--- src/rtl/rr_arb_pkg.sv ---
// ============================================================================
// rr_arb_pkg : shared types and helpers for the round-robin one-hot arbiter
// Revision   : 1.0
// ============================================================================
`default_nettype none

package rr_arb_pkg;

    typedef enum logic [1:0] {
        IDLE  = 2'd0,
        GRANT = 2'd1,
        GAP   = 2'd2
    } arb_state_e;

    localparam int unsigned MAX_REQ = 16;

    // Index width for a requester count; never narrower than one bit.
    function automatic int unsigned idx_width(input int unsigned n);
        return (n <= 1) ? 1 : $clog2(n);
    endfunction

    function automatic logic [MAX_REQ-1:0] to_onehot(input logic [3:0] idx);
        return MAX_REQ'(1) << idx;
    endfunction

endpackage

`default_nettype wire

--- src/rtl/rr_pick.sv ---
// ============================================================================
// rr_pick  : combinational round-robin picker, first set req bit from ptr up
// Revision : 1.0
// ============================================================================
`default_nettype none

module rr_pick
    import rr_arb_pkg::*;
#(
    parameter int N_REQ = 4,
    parameter int IDX_W = idx_width(N_REQ)
) (
    input  logic [N_REQ-1:0] req,
    input  logic [IDX_W-1:0] ptr,
    output logic             valid,
    output logic [IDX_W-1:0] winner
);

    // Scan offsets from farthest to nearest so the nearest hit is written last.
    always_comb begin
        int             sum;
        logic [IDX_W-1:0] cand;
        valid  = 1'b0;
        winner = '0;
        for (int i = N_REQ - 1; i >= 0; i--) begin
            sum = int'(ptr) + i;
            if (sum >= N_REQ) begin
                sum = sum - N_REQ;
            end
            cand = IDX_W'(sum);
            if (req[cand]) begin
                valid  = 1'b1;
                winner = cand;
            end
        end
    end

endmodule

`default_nettype wire

--- src/rtl/rr_onehot_arbiter.sv ---
// ============================================================================
// rr_onehot_arbiter : registered one-hot round-robin arbiter, break-before-make
// Optional checks   : RR_ONEHOT_ARBITER_CHECK_EN        Revision : 1.0
// ============================================================================
`default_nettype none

module rr_onehot_arbiter
    import rr_arb_pkg::*;
#(
    parameter int N_REQ    = 4,
    parameter int MAX_HOLD = 8
) (
    input  logic                         clk,
    input  logic                         rst_n,
    input  logic [N_REQ-1:0]             req,
    input  logic                         done,
    output logic [N_REQ-1:0]             gnt,
    output logic [idx_width(N_REQ)-1:0]  gnt_id,
    output logic                         busy,
    output logic                         timeout
);

    localparam int IDX_W = idx_width(N_REQ);

    arb_state_e       state, state_nx;
    logic [7:0]       cnt, cnt_nx;
    logic [IDX_W-1:0] ptr, ptr_nx, id_nx, pick_idx;
    logic [N_REQ-1:0] gnt_nx;
    logic             busy_nx, to_nx, pick_valid;

    rr_pick #(
        .N_REQ (N_REQ),
        .IDX_W (IDX_W)
    ) u_pick (
        .req    (req),
        .ptr    (ptr),
        .valid  (pick_valid),
        .winner (pick_idx)
    );

    always_ff @(posedge clk or negedge rst_n) begin
        if (!rst_n) begin
            state   <= IDLE;
            cnt     <= '0;
            ptr     <= '0;
            gnt     <= '0;
            gnt_id  <= '0;
            busy    <= 1'b0;
            timeout <= 1'b0;
        end else begin
            state   <= state_nx;
            cnt     <= cnt_nx;
            ptr     <= ptr_nx;
            gnt     <= gnt_nx;
            gnt_id  <= id_nx;
            busy    <= busy_nx;
            timeout <= to_nx;
        end
    end

    always_comb begin
        state_nx = state;
        cnt_nx   = cnt;
        ptr_nx   = ptr;
        gnt_nx   = gnt;
        id_nx    = gnt_id;
        busy_nx  = busy;
        to_nx    = 1'b0;
        case (state)
            IDLE, GAP: begin
                if (pick_valid) begin
                    state_nx = GRANT;
                    gnt_nx   = N_REQ'(to_onehot(4'(pick_idx)));
                    id_nx    = pick_idx;
                    busy_nx  = 1'b1;
                    cnt_nx   = '0;
                end else begin
                    state_nx = IDLE;
                    gnt_nx   = '0;
                    busy_nx  = 1'b0;
                end
            end
            GRANT: begin
                // done/withdraw outrank expiry, so timeout only fires on a pure expiry.
                if (done || !req[gnt_id] || (cnt == 8'(MAX_HOLD - 1))) begin
                    state_nx = GAP;
                    gnt_nx   = '0;
                    busy_nx  = 1'b0;
                    cnt_nx   = '0;
                    ptr_nx   = (gnt_id == IDX_W'(N_REQ - 1)) ? '0 : gnt_id + 1'b1;
                    to_nx    = !done && req[gnt_id];
                end else begin
                    cnt_nx = cnt + 8'd1;
                end
            end
            default: begin
                state_nx = IDLE;
                gnt_nx   = '0;
                busy_nx  = 1'b0;
                cnt_nx   = '0;
            end
        endcase
    end

`ifdef RR_ONEHOT_ARBITER_CHECK_EN
    logic [N_REQ-1:0] id_oh;
    assign id_oh = N_REQ'(to_onehot(4'(gnt_id)));

    a_onehot: assert property (@(posedge clk) disable iff (!rst_n) $onehot0(gnt))
        $info("onehot ok"); else $error("gnt not onehot0");
    a_busy: assert property (@(posedge clk) disable iff (!rst_n) busy == (|gnt))
        $info("busy ok"); else $error("busy disagrees with gnt");
    a_id: assert property (@(posedge clk) disable iff (!rst_n) busy |-> (gnt == id_oh))
        $info("gnt_id ok"); else $error("gnt_id disagrees with gnt");
    a_bbm: assert property (@(posedge clk) disable iff (!rst_n)
            (($past(gnt) != '0) && (gnt != '0)) |-> (gnt == $past(gnt)))
        $info("gap ok"); else $error("owner changed without gap");
    a_to: assert property (@(posedge clk) disable iff (!rst_n)
            timeout |-> ((gnt == '0) && ($past(gnt) != '0)))
        $info("timeout ok"); else $error("timeout without falling gnt");
`endif

endmodule

`default_nettype wire

--- config.mk ---
export PLATFORM = ihp-sg13g2
export DESIGN_NAME = rr_onehot_arbiter
export DESIGN_NICKNAME = d
export VERILOG_FILES = /design/src/rtl/rr_arb_pkg.sv /design/src/rtl/rr_pick.sv /design/src/rtl/rr_onehot_arbiter.sv
export SDC_FILE = /design/constraint.sdc
export NUM_CORES = 1
export LEC_CHECK = 0
export ABC_AREA = 1
export BUFFER_PORTS_ARGS = -buffer_cell sg13g2_buf_1
export CORE_MARGIN = 35
export CORE_UTILIZATION = 51
export CTS_CLUSTER_SIZE = 4
export DETAILED_ROUTE_END_ITERATION = 10
export PLACE_DENSITY_LB_ADDON = 0.3
export SYNTH_ARGS = -nofsm -noshare
export SYNTH_HDL_FRONTEND = slang
export SYNTH_SLANG_ARGS = --single-unit
--- constraint.sdc ---
create_clock -name clk -period 1.2 [get_ports clk]
set_input_delay 0.24 -clock clk [delete_from_list [all_inputs] [get_ports clk]]
set_output_delay 0.24 -clock clk [all_outputs]
set_load 0.02 [all_outputs]
### Word level (Yosys, flattened, before mapping)

Cells that the tools add are included.

* flip-flop bits (word level): 20
* input bits: 7
* output and inout bits: 8

* $add $sub $neg: 9
* magnitude comparators: 9
* equal/unequal tests: 6
* shifts and indexed selects: 1
* mux-type cells: 37
* reduce and logical (&&, ||, !) cells: 9

Operators by type and width (number)
* $mux W2: 10
* $mux W8: 2
* $pmux W8 S2: 1
* $lt A2 B3 Y1 const B: 5
* $mux W1: 14
* $bmux W1 S2: 5
* $ge A3 B3 Y1 const B: 3
* $add A8 B1 Y8 const B: 1
* $eq A8 B3 Y1 const B: 1
* $mux W4: 2
* $pmux W4 S2: 1
* $sub A2 B1 Y2 const B: 4
* $add A2 B2 Y3 const B: 2
* $eq A2 B2 Y1 const B: 2
* $ne A2 B2 Y1 const B: 2
* $pmux W2 S2: 1
* $reduce_and A2 Y1: 2
* $shl A1 B2 Y4 const A: 1
* $add A2 B1 Y3 const B: 1
* $ge A2 B3 Y1 const B: 1
* $add A2 B1 Y2 const B: 1
* $eq A2 B1 Y1 const B: 1
* $logic_not A1 Y1: 2
* $logic_not A2 Y1: 1
* 4 further kinds: 5

### Depth between registers and ports, before layout

Gate-level depths: netlist (run 1).

* depth after elaboration: 12
* mapped depth: 11
* mapped depth without buffers: 11

### Hierarchy

Synthesis (run 1) repeated with hierarchy kept, for this count alone.

* cells, all modules: 147
* area, all modules: 2079.3 um^2

By module, submodules not included
* rr_onehot_arbiter: times used 1, cells each 109, area an instance 1678.3 um^2
* rr_pick: times used 1, cells each 38, area an instance 401.0 um^2

### Least setup slack after synthesis (run 1)

Ideal clock, no wire load.

* kind: register -> register
* start: reg ptr[0]
* end: reg cnt[7]
* setup time: 127 ps
* data arrival time: 886 ps
* path slack: 187 ps
* cell stages (with the launch flop): 11
* path buffers: 2
* path through: dfrbpq_1 > buf_16 > nand2_2 > nand2_2 > and2_2 > nand3_1 > buf_4 > nand2_2 > nor2_2 > nor2_2 > nor3_2

* cells in the longest elaborated chain, start to end: 10
* elaborated cells on any way between the ends: 28
* those cells by class: 7 x add/sub; 4 x order compare; 1 x eq/ne; 16 x mux

RTL lines
* start, declared: RTL line rr_onehot_arbiter.sv:27 `logic [IDX_W-1:0] ptr, ptr_nx, id_nx, pick_idx;`
* start signal, assigned: RTL line rr_onehot_arbiter.sv:53 `ptr <= ptr_nx;`
* $add A2 B2 Y3: RTL line rr_pick.sv:26 `sum = int'(ptr) + i;`
* $ge A3 B3 Y1 / $sub A2 B1 Y2 (equally long branches): RTL line rr_pick.sv:27, rr_pick.sv:28
* $mux W2: RTL line rr_pick.sv:27 `if (sum >= N_REQ) begin`
* $bmux W1 S2: RTL line rr_pick.sv:31 `if (req[cand]) begin`
* $mux W1 (implied by the code): RTL line rr_pick.sv:31
* $mux W1 (3 in series): RTL line rr_pick.sv:31
* $mux W1 (*): RTL line rr_pick.sv:31
* $ne A2 B2 Y1 (no line) (*)
* end signal, assigned: RTL line rr_onehot_arbiter.sv:52 `cnt <= cnt_nx;`
* end, declared: RTL line rr_onehot_arbiter.sv:26 `logic [7:0] cnt, cnt_nx;`

Mark *: on every way between the ends. The rest lies on a longest branch, timed or not. The select of a mux whose other input is x is not followed.
A chain may end at the register's enable or synchronous reset.

### Final worst setup path (run 1)

* start: reg ptr[0]
* end: reg gnt[0]

* cells in the longest elaborated chain, start to end: 12
* elaborated cells on any way between the ends: 34
* those cells by class: 7 x add/sub; 4 x order compare; 1 x shift; 22 x mux

RTL lines
* $add A2 B2 Y3: RTL line rr_pick.sv:26
* $ge A3 B3 Y1 / $sub A2 B1 Y2 (equally long branches): RTL line rr_pick.sv:27, rr_pick.sv:28
* $mux W2: RTL line rr_pick.sv:27
* $bmux W1 S2: RTL line rr_pick.sv:31
* $mux W1 (implied by the code): RTL line rr_pick.sv:31
* $mux W2 (4 in series): RTL line rr_pick.sv:31
* $shl A1 B2 Y4: RTL line rr_arb_pkg.sv:23 `return MAX_REQ'(1) << idx;`
* $mux W4 (*): RTL line rr_onehot_arbiter.sv:71 `if (pick_valid) begin`
* $pmux W4 S2 (*): RTL line rr_onehot_arbiter.sv:69 `case (state)`
* end signal, assigned: RTL line rr_onehot_arbiter.sv:54 `gnt <= gnt_nx;`
* end, declared: RTL line rr_onehot_arbiter.sv:17 `output logic [N_REQ-1:0] gnt,`

Marks and branches as above.

==> impl_results.md, run 1 <==
- Most used cell, CP: nand2_1
- Min Clock Period, post-route: between 1 and 1.5 ns
- Remaining Overflow, GRT: 0
- VDD IR max: 10300 µV
- Most common cell after layout, fill and taps aside: nand2_1
- Critical path's slowest cell: dfrbpq_2
- Chip Width: roughly 130 µm
- Area Growth Syn to Fin: 12.4%
- Footprint of the multi-input gates: between 1000 and 1500 µm²
- Internal: about 1.6 mW
- Final setup fails: 0
- Clock sink total: 19
- CTS Hold Bufs: 0
- Sw Pwr: between 0.8 and 0.9 mW
- Critical path's largest stage delay: around 0.23 ns
- Max Fclk: between 0.8 and 0.9 GHz
- Finished Layout Cells: between 150 and 200
- Post-Syn Area per Cell: 13.7 µm²
- ANT cells: 0
- Fin util: 0.607
- Status: finished clean
- Metal3 wire len: 1810 µm
- Sw Ratio: 0.342
- Die Ht: roughly 130 µm
- # rows: 16
- Initial antenna violation count: 0
- Final ANT Viol Nets: 0
- Crit path max-delay family: simple AND/OR/NAND/NOR gates
- Total Routing Usage GR: 0.0287
- Number of global-route vias before repair: approximately 1000
- Largest net degree at the start of global routing: 9
- Max Slew Vio Count: 0
- Slew of the pin with the lowest slew margin: 0.209 ns
- Vias per cell: around 5.5
- Relative slew slack: 0.917
- Area leader, netlist: dfrbpq_1
- CP bufs+invs: 2
- CTS Buf Count: 5
- CTS H-tree depth: 2
- I/O Buffers: 14
- Routed WL per cell: just over 20 µm
- Pleak: approximately 100 nW
- Ranking of synthesized cells by area: dfrbpq_1, nand2_1, nor2_1
- Total core area: between 3000 and 4000 µm²
- Fraction of layout cells with a size suffix above 1: 0.177
- Die Area: approximately 18000 µm²
- Final Net Count: 194
- Clock Tree Root: buf_2
- # Taps: 0
- Total I/O pin count: 15
- PD cells: a little over 1000 nW/µm²
- WP data required: about 1.3 ns
- FF+latch count, synth: 19
- Most frequent cells in the layout: nand2_1, buf_1, nor2_1, dfrbpq_1, inv_1
- Arr. time, crit path: 1.18 ns
- Number of DRC markers in iteration 0: between 70 and 80
- CP Max Fanout: 7
- Max-fanout violation count: 0
- GP Congestion: between 0.5 and 0.6
- Clock-pin slew on the worst setup and hold paths: ~0.060 ns
- Cell Area, Synth: 2080 µm²
- Worst Setup Start Kind: register
- Total wire length: approximately 3800 µm
- Wire length of the first global-routing pass: just under 6000 µm
- Final Power: ~2.4 mW
- Vias: just over 1000
- Max Cap Violations: 0
- Final Hold Fails: 0
- Skew final: slightly below 0.007 ns
- DRC Markers: 0
- Post-Syn Instances: about 150
- Sequential Area: just over 900 µm²
- CP Class: register to register
- Wl on Metal2: around 1900 µm
- Clock Path Buffers: 2
- Clock power share: 0.091
- Syn_nets: 159
- Post-synthesis sequential area ratio: 0.446
- Placed cells: around 180
- Period utilization: 0.938
- Setup crit end kind: register
- Hold Crit Class: input pin to register
- Post-DP HPWL: roughly 2900 µm
- Sequential share of power: 0.488
- YS warnings: 1
- CTS tree: built
- Clk Latency, worst-skew pair: roughly 0.19 ns
- CP cell instances: buf_8 > xor2_1 > buf_1 > nand2_1 > nand2_1 > nor2_1 > nor2b_1 > nor2_2 > nand2_1 > o21ai_1
- Comb power frac: 0.422
- Cell variety after synth: 21
- Area share of the largest cell type after synthesis: 0.446
- Drt pass-1 iters: 4
- Fill cell total of the finished layout: approximately 220
- Starting density of the core: 0.540
- WL Metal4: approximately 52 µm
==> layer usage <==
metal	global-route usage	part of all wire
Metal2	0.0608	0.51
Metal3	0.0543	0.48
Metal4	0	0.014
Metal5	0	0
==> repair_timing <==
action,CTS,global route
resized for setup,1,5
endpoints found under the hold margin,0,0
setup buffers,0,5
pin swaps,0,2
endpoints found under the setup margin,5,12
==> through the flow <==
step                cell area, µm²  setup slack (ns)  hold WS (ns)  setup TNS (ns)
finish                        2340            0.0745         0.240               0
detailed placement            2230           -0.0163         0.282         -0.0163
global route                  2340          -0.00534         0.246        -0.00677
CTS                           2280            0.0290         0.234               0
global placement              2230          -0.00689         0.280        -0.00689
floorplan                     2080             0.187         0.286               0
==> path summary, 6_finish.rpt <==
path | start | endpoint | slack, ns | depth (start not counted)
hold reg to reg | gnt[1] | gnt[1] | 0.30 | 2
min in group asynchronous | rst_n | gnt[1] | 0.39 | 1
setup reg to reg | ptr[0] | gnt[0] | 0.07 | 10
hold / removal | done | timeout | 0.24 | 3
setup / recovery | ptr[0] | gnt[0] | 0.07 | 10
max in group asynchronous | rst_n | cnt[1] | 0.60 | 2
==> final cells by class <==
type	count	share of cell area
Clock inverter	1	0.00232
Inverter	17	0.0418
Sequential cell	19	0.398
Clock buffer	5	0.0193
Timing Repair Buffer	30	0.109
Multi-Input combinational cell	114	0.430
==> power groups by stage <==
stage / sequential [mW] / clock (mW) / combinational, mW
CTS: 1.16 / 0.225 / 0.928
global route: 1.17 / 0.244 / 1.13
finish: 1.16 / 0.216 / 1.01
floorplan: 1.21 / 0 / 0.685
global placement: 1.17 / 0 / 0.900
detailed placement: 1.18 / 0 / 0.921
==> Yosys cell counts <==
master and instances:
a21oi_1 6, and2_2 1, buf_16 1, buf_4 1, dfrbpq_1 19, inv_1 16
inv_4 1, nand2_1 42, nand2_2 8, nand2b_1 6, nand3_1 3, nand4_1 1
nor2_1 19, nor2_2 5, nor2b_1 2, nor2b_2 2, nor3_1 4, nor3_2 3
o21ai_1 9, xnor2_1 2, xor2_1 1
==> worst register-to-register path, stage by stage (launching register included) <==
cell,delay [ns]
dfrbpq_2,0.23
buf_8,0.10
xor2_1,0.11
buf_1,0.09
nand2_1,0.04
nand2_1,0.05
nor2_1,0.07
nor2b_1,0.05
nor2_2,0.10
nand2_1,0.07
o21ai_1,0.09
==> cells by family (layout without fill, tap and decap cells) <==
group	after synthesis	count (layout)	share of synthesized area
compound gates	15	15	0.0653
simple gates	96	96	0.392
flops	19	19	0.446
buf+inv	19	53	0.0757
xor+xnor	3	3	0.0209
==> flip-flops by register name, indices dropped and copies added, names as in the netlist <==
register,cells
timeout,1
gnt_id,2
ptr,2
cnt,8
state,2
gnt,4
No activity file was read; power rests on OpenSTA's default activity.
==> run 2, diff against run 1 <==
--- a/config.mk
+++ b/config.mk
@@ -7,10 +7,10 @@
 export LEC_CHECK = 0
 export ABC_AREA = 1
 export BUFFER_PORTS_ARGS = -buffer_cell sg13g2_buf_1
-export CORE_MARGIN = 35
-export CORE_UTILIZATION = 51
+export CORE_AREA = 35 35 98 101
 export CTS_CLUSTER_SIZE = 4
 export DETAILED_ROUTE_END_ITERATION = 10
+export DIE_AREA = 0 0 133 136
 export PLACE_DENSITY_LB_ADDON = 0.3
 export SYNTH_ARGS = -nofsm -noshare
 export SYNTH_HDL_FRONTEND = slang
==> run 2 against run 1 <==
Fmax shrank 0.76%. Hold slack gained 0.012 ns. Highest routed layer unchanged. Largest power group unchanged. Core utilization decreased by 0.93 points.
==> impl_results.md, run 2 (same netlist as run 1, synthesis figures left out) <==
- Total wire length: around 3500 µm
- Final setup fails: 0
- Status: finished clean
- Pleak: 104 nW
- Die Area: about 18000 µm²
- Clock sink total: 19
- Clk Latency, worst-skew pair: 0.19 ns
- CP startpoint: ptr[0]
- Most frequent cells in the layout: nand2_1, buf_1, nor2_1, dfrbpq_1, inv_1
- Wire length of the first global-routing pass: about 5700 µm
- Max Fclk: 0.882 GHz
- Reg-to-Reg Start: ptr[0]
- Routed WL per cell: between 15 and 20 µm
- Largest net degree at the start of global routing: 9
- Slew of the pin with the lowest slew margin: approximately 0.22 ns
- Placed cells: 170
- Min Clock Period, post-route: approximately 1.1 ns
- Sw Ratio: 0.337
- Max-fanout violation count: 0
- Most common cell after layout, fill and taps aside: nand2_1
- Comb power frac: 0.396
- VDD IR max: 12600 µV
- Max Slew Vio Count: 0
- GP Congestion: between 0.4 and 0.5
- I/O Buffers: 14
- Biggest regs: cnt (8), gnt (4)
- CP Max Fanout: 8
- Die Ht: 136 µm
- CTS H-tree depth: 2
- CP Class: register to register
- WP data required: approximately 1.3 ns
- RR Endpoint: gnt[1]
- Relative slew slack: 0.911
- Number of global-route vias before repair: approximately 980
- Max reg flops: 8
- Clock Path Buffers: 2
- Most flop-heavy register: cnt
- DRC Markers: 0
- Skew final: 0.00966 ns
- Starting density of the core: 0.548
- Total I/O pin count: 15
- Arr. time, crit path: 1.20 ns
- Sw Pwr: 0.777 mW
- PD cells: about 1000 nW/µm²
- Remaining Overflow, GRT: 0
- Critical Path Sink: gnt[1]
- Total Routing Usage GR: 0.0281
- Finished Layout Cells: roughly 180
- Vias: approximately 970
- Post-DP HPWL: 2680 µm
- Area Growth Syn to Fin: 9.05%
- Final ANT Viol Nets: 0
- Internal: 1.53 mW
- # Taps: 0
- # rows: 16
- R2R depth: 10
- Metal3 wire len: around 1500 µm
- Total negative slack: 0 ns
- Worst Setup Start Kind: register
- Unrepaired setup endpoints after global routing: no
- Sequential share of power: 0.510
- Number of DRC markers in iteration 0: 56
- Vias per cell: 5.42
- CTS Buf Count: 5
- CTS tree: built
- Clock-pin slew on the worst setup and hold paths: around 0.060 ns
- Clock Tree Root: buf_2
- Final Net Count: about 190
- Drt pass-1 iters: 4
- ANT cells: 0
- Period utilization: 0.945
- Wl on Metal2: ~1900 µm
- Setup crit end kind: register
- Chip Width: 133 µm
- WL Metal4: 70 µm
- Max Cap Violations: 0
- Hold Crit Class: input pin to register
- Initial antenna violation count: 0
- Clock power share: 0.093
- Worst reg-to-reg setup slack: roughly 0.066 ns
- Total core area: 3800 µm²
- Fraction of layout cells with a size suffix above 1: 0.168
- Final Hold Fails: 0
run 2: worst min path at each step:
| stage | from | endpoint | slack, ns | cells after the start |
|---|---|---|---|---|
| after floorplan | cnt[6] | cnt[6] | 0.29 | 2 |
| after global placement | gnt[2] | gnt[2] | 0.28 | 2 |
| after detailed placement | gnt[3] | gnt[3] | 0.28 | 2 |
| after CTS | done | timeout | 0.25 | 3 |
| after global routing | done | timeout | 0.25 | 3 |
| final | done | timeout | 0.25 | 3 |
run 2: power by group through the flow:
stage	Combinational, mW	Clock (mW)	Sequential (mW)
floorplan	0.685	0	1.21
global placement	0.841	0	1.18
detailed placement	0.854	0	1.19
CTS	0.870	0.222	1.18
global route	1.02	0.243	1.19
finish	0.915	0.215	1.18
run 2: per-layer routing:
layer,track usage,share of wire
Metal2,0.0723,0.56
Metal3,0.0434,0.42
Metal4,0,0.020
Metal5,0,0
run 2: area by class of cell:
| class | count | area [µm²] |
|---|---|---|
| clock inverters | 1 | 5.44 |
| clock buffers | 5 | 45.4 |
| flip-flops and latches | 19 | 933 |
| inverters | 17 | 98.0 |
| multi-input cells | 114 | 1000 |
| repair buffers | 23 | 192 |
| fillers | 210 | 1530 |
run 2: worst max-delay path, stage by stage, from the launching register on:
cell and delay, ns:
dfrbpq_2 0.26, buf_8 0.11, xor2_1 0.12, nor2_1 0.08, nor2_1 0.07, nand2_1 0.08, nand2_1 0.04, nand2_1 0.06
nand2_2 0.06, nand3_1 0.09, nand2_1 0.04
run 2: timing repair:
| item | CTS | global route |
|---|---|---|
| hold buffers | 0 | 0 |
| setup endpoints to repair | 7 | 10 |
| gates resized for setup | 2 | 2 |
| pin swaps | 0 | 1 |
| setup buffers | 0 | 3 |
run 2: stage by stage:
stage	hold slack [ns]	power [mW]	util	area (µm²)	setup WS [ns]
2_1_floorplan	0.286	1.90	-	2080	0.187
3_3_place_gp	0.281	2.03	0.573	2180	0.00202
3_5_place_dp	0.283	2.04	0.573	2180	-0.0536
4_1_cts	0.249	2.27	0.587	2230	0.0367
5_1_grt	0.251	2.46	0.598	2270	0.000292
6_report	0.252	2.31	0.598	2270	0.0659
==> run 3, diff against run 2 <==
--- a/config.mk
+++ b/config.mk
@@ -11,6 +11,7 @@
 export CTS_CLUSTER_SIZE = 4
 export DETAILED_ROUTE_END_ITERATION = 10
 export DIE_AREA = 0 0 133 136
+export GPL_TIMING_DRIVEN = 0
 export PLACE_DENSITY_LB_ADDON = 0.3
 export SYNTH_ARGS = -nofsm -noshare
 export SYNTH_HDL_FRONTEND = slang
==> run 3 against run 2 <==
Sequential share of layout area fell by 2.2 points. Hold slack better by 0.011 ns. Global-route usage up 0.061 points. Power rose by 7.1%. Flip-flop and latch count unchanged. Clock power about the same.
==> impl_results.md, run 3 (same netlist as run 1, synthesis figures left out) <==
- Status: finished clean
- Max Slew Vio Count: 0
- Post-DP HPWL: roughly 2800 µm
- Fill cell total of the finished layout: ~210
- WP data required: 1.26 ns
- Remaining Overflow, GRT: 0
- Pleak: 99.8 nW
- Arr. time, crit path: 1.22 ns
- Final Power: 2.47 mW
- Clock Path Buffers: 2
- Clock Tree Root: buf_2
- DRC Markers: 0
- Unrepaired setup endpoints after global routing: yes
- Clk Latency, worst-skew pair: ~0.19 ns
- CP Max Fanout: 8
- Drt pass-1 iters: 4
- Final Hold Fails: 0
- CTS Hold Bufs: 0
- Critical path's largest stage delay: roughly 0.22 ns
- # rows: 16
- WL Metal4: around 21 µm
- Vias per cell: about 5.3
- Chip Width: 133 µm
- Final Instance Area: between 2000 and 2500 µm²
- Relative slew slack: 0.905
- PD cells: 1030 nW/µm²
- Period utilization: 0.969
- Most flop-heavy register: cnt
- I/O Buffers: 14
- CP bufs+invs: 3
- ANT cells: 0
- Final Net Count: about 190
- Max-fanout violation count: 0
- Crit path max-delay family: simple AND/OR/NAND/NOR gates
- Setup WS pre-CTS: -0.316 ns
- Min Clock Period, post-route: about 1.2 ns
- Clock-pin slew on the worst setup and hold paths: about 0.050 ns
- Final ANT Viol Nets: 0
- Number of DRC markers in iteration 0: 56
- Area Growth Syn to Fin: 15.2%
- Clock sink total: 19
- Max Cap Violations: 0
- Footprint of the multi-input gates: between 1000 and 1500 µm²
- VDD IR max: 9950 µV
- Vias: 966
- Routed WL per cell: between 15 and 20 µm
- Worst hold margin: between 0.2 and 0.3 ns
- Biggest regs: cnt (8), gnt (4)
- Largest net degree at the start of global routing: 9
- Hold Crit Class: input pin to register
- Total I/O pin count: 15
- # Taps: 0
- Setup crit end kind: register
- Starting density of the core: 0.548
- Number of global-route vias before repair: approximately 1000
- CP Class: register to register
- Wl on Metal2: 1960 µm
- Initial antenna violation count: 0
- GP Congestion: ~0.47
- Skew final: between 0.008 and 0.009 ns
- Worst Setup Start Kind: register
- Most common cell after layout, fill and taps aside: nand2_1
- Max reg flops: 8
- Max Fclk: about 0.86 GHz
- CTS tree: built
- Metal3 wire len: ~1600 µm
- Die Area: around 18000 µm²
- Final worst setup slack: around 0.037 ns
- CTS Buf Count: 5
- Total Routing Usage GR: 0.0287
- Placed Area: ~2200 µm²
- Fraction of layout cells with a size suffix above 1: 0.221
- Sequential Area: approximately 930 µm²
- Wire length of the first global-routing pass: 5860 µm
- CP cell instances: buf_16 > buf_16 > nand2_2 > nand2_2 > and2_2 > nand3_1 > buf_8 > nor2b_2 > nor3_2
- Final setup fails: 0
- Total wire length: 3530 µm
- Top routing layer in use: Metal4
- Total core area: 3800 µm²
- Most frequent cells in the layout: nand2_1, buf_1, dfrbpq_1
- Critical path's slowest cell: dfrbpq_2
- Fin util: 0.632
- Slew of the pin with the lowest slew margin: around 0.24 ns
- Die Ht: about 140 µm
- CTS H-tree depth: 2
==> run 3: cell types whose count changed in the layout (fill, tap and decap cells not counted) <==
cell	change
buf_16	+2
nor2_2	+5
nor2_1	-5
nand2_1	-3
nand2_2	+3
buf_4	-1
buf_8	+1
==> run 3: path summary, 6_finish.rpt <==
check / start / endpoint / slack [ns] / cells after the start
worst min-delay path: done / timeout / 0.26 / 3
worst min register to register: gnt[3] / gnt[3] / 0.30 / 2
min in group asynchronous: rst_n / cnt[4] / 0.36 / 2
worst max register to register: ptr[0] / cnt[7] / 0.04 / 9
max in group asynchronous: rst_n / cnt[7] / 0.53 / 3
worst max-delay path: ptr[0] / cnt[7] / 0.04 / 9
==> run 3: layout make-up <==
cell class,instances,area share
multi-input cells,114,0.428
flip-flops and latches,19,0.388
repair buffers,24,0.103
inverters,17,0.0408
clock buffers,5,0.0189
plain buffers,1,0.0189
clock inverters,1,0.00227
==> run 3: routing by layer <==
| metal | track usage | vias to the layer above |
|---|---|---|
| Metal2 | 0.0712 | 419 |
| Metal5 | 0 | - |
| Metal3 | 0.0463 | 6 |
| Metal4 | 0 | 0 |
| Metal1 | - | 541 |
==> run 3: repair_timing <==
item,4_1_cts,5_1_grt
setup buffers,1,4
pin swaps,2,3
resized for setup,10,8
endpoints found under the setup margin,14,10
==> run 3: where the power goes <==
| part | switching, mW | internal, mW | total, mW |
|---|---|---|---|
| Sequential | 0.0909 | 1.07 | 1.17 |
| Clock | 0.133 | 0.0854 | 0.218 |
| Combinational | 0.594 | 0.494 | 1.09 |
==> run 3: stage by stage <==
step | instances | setup TNS, ns
3_5_place_dp | 171 | -3.20
5_1_grt | 181 | -0.0851
2_1_floorplan | 152 | 0
4_1_cts | 178 | 0
6_report | 181 | 0
3_3_place_gp | 166 | -0.00518
==> run 3: worst register-to-register path, stage delays in order, from the launching register on <==
cell and delay (ns):
dfrbpq_2 0.22, buf_16 0.08, buf_16 0.07, nand2_2 0.05, nand2_2 0.04, and2_2 0.12, nand3_1 0.13, buf_8 0.13
nor2b_2 0.12, nor3_2 0.08
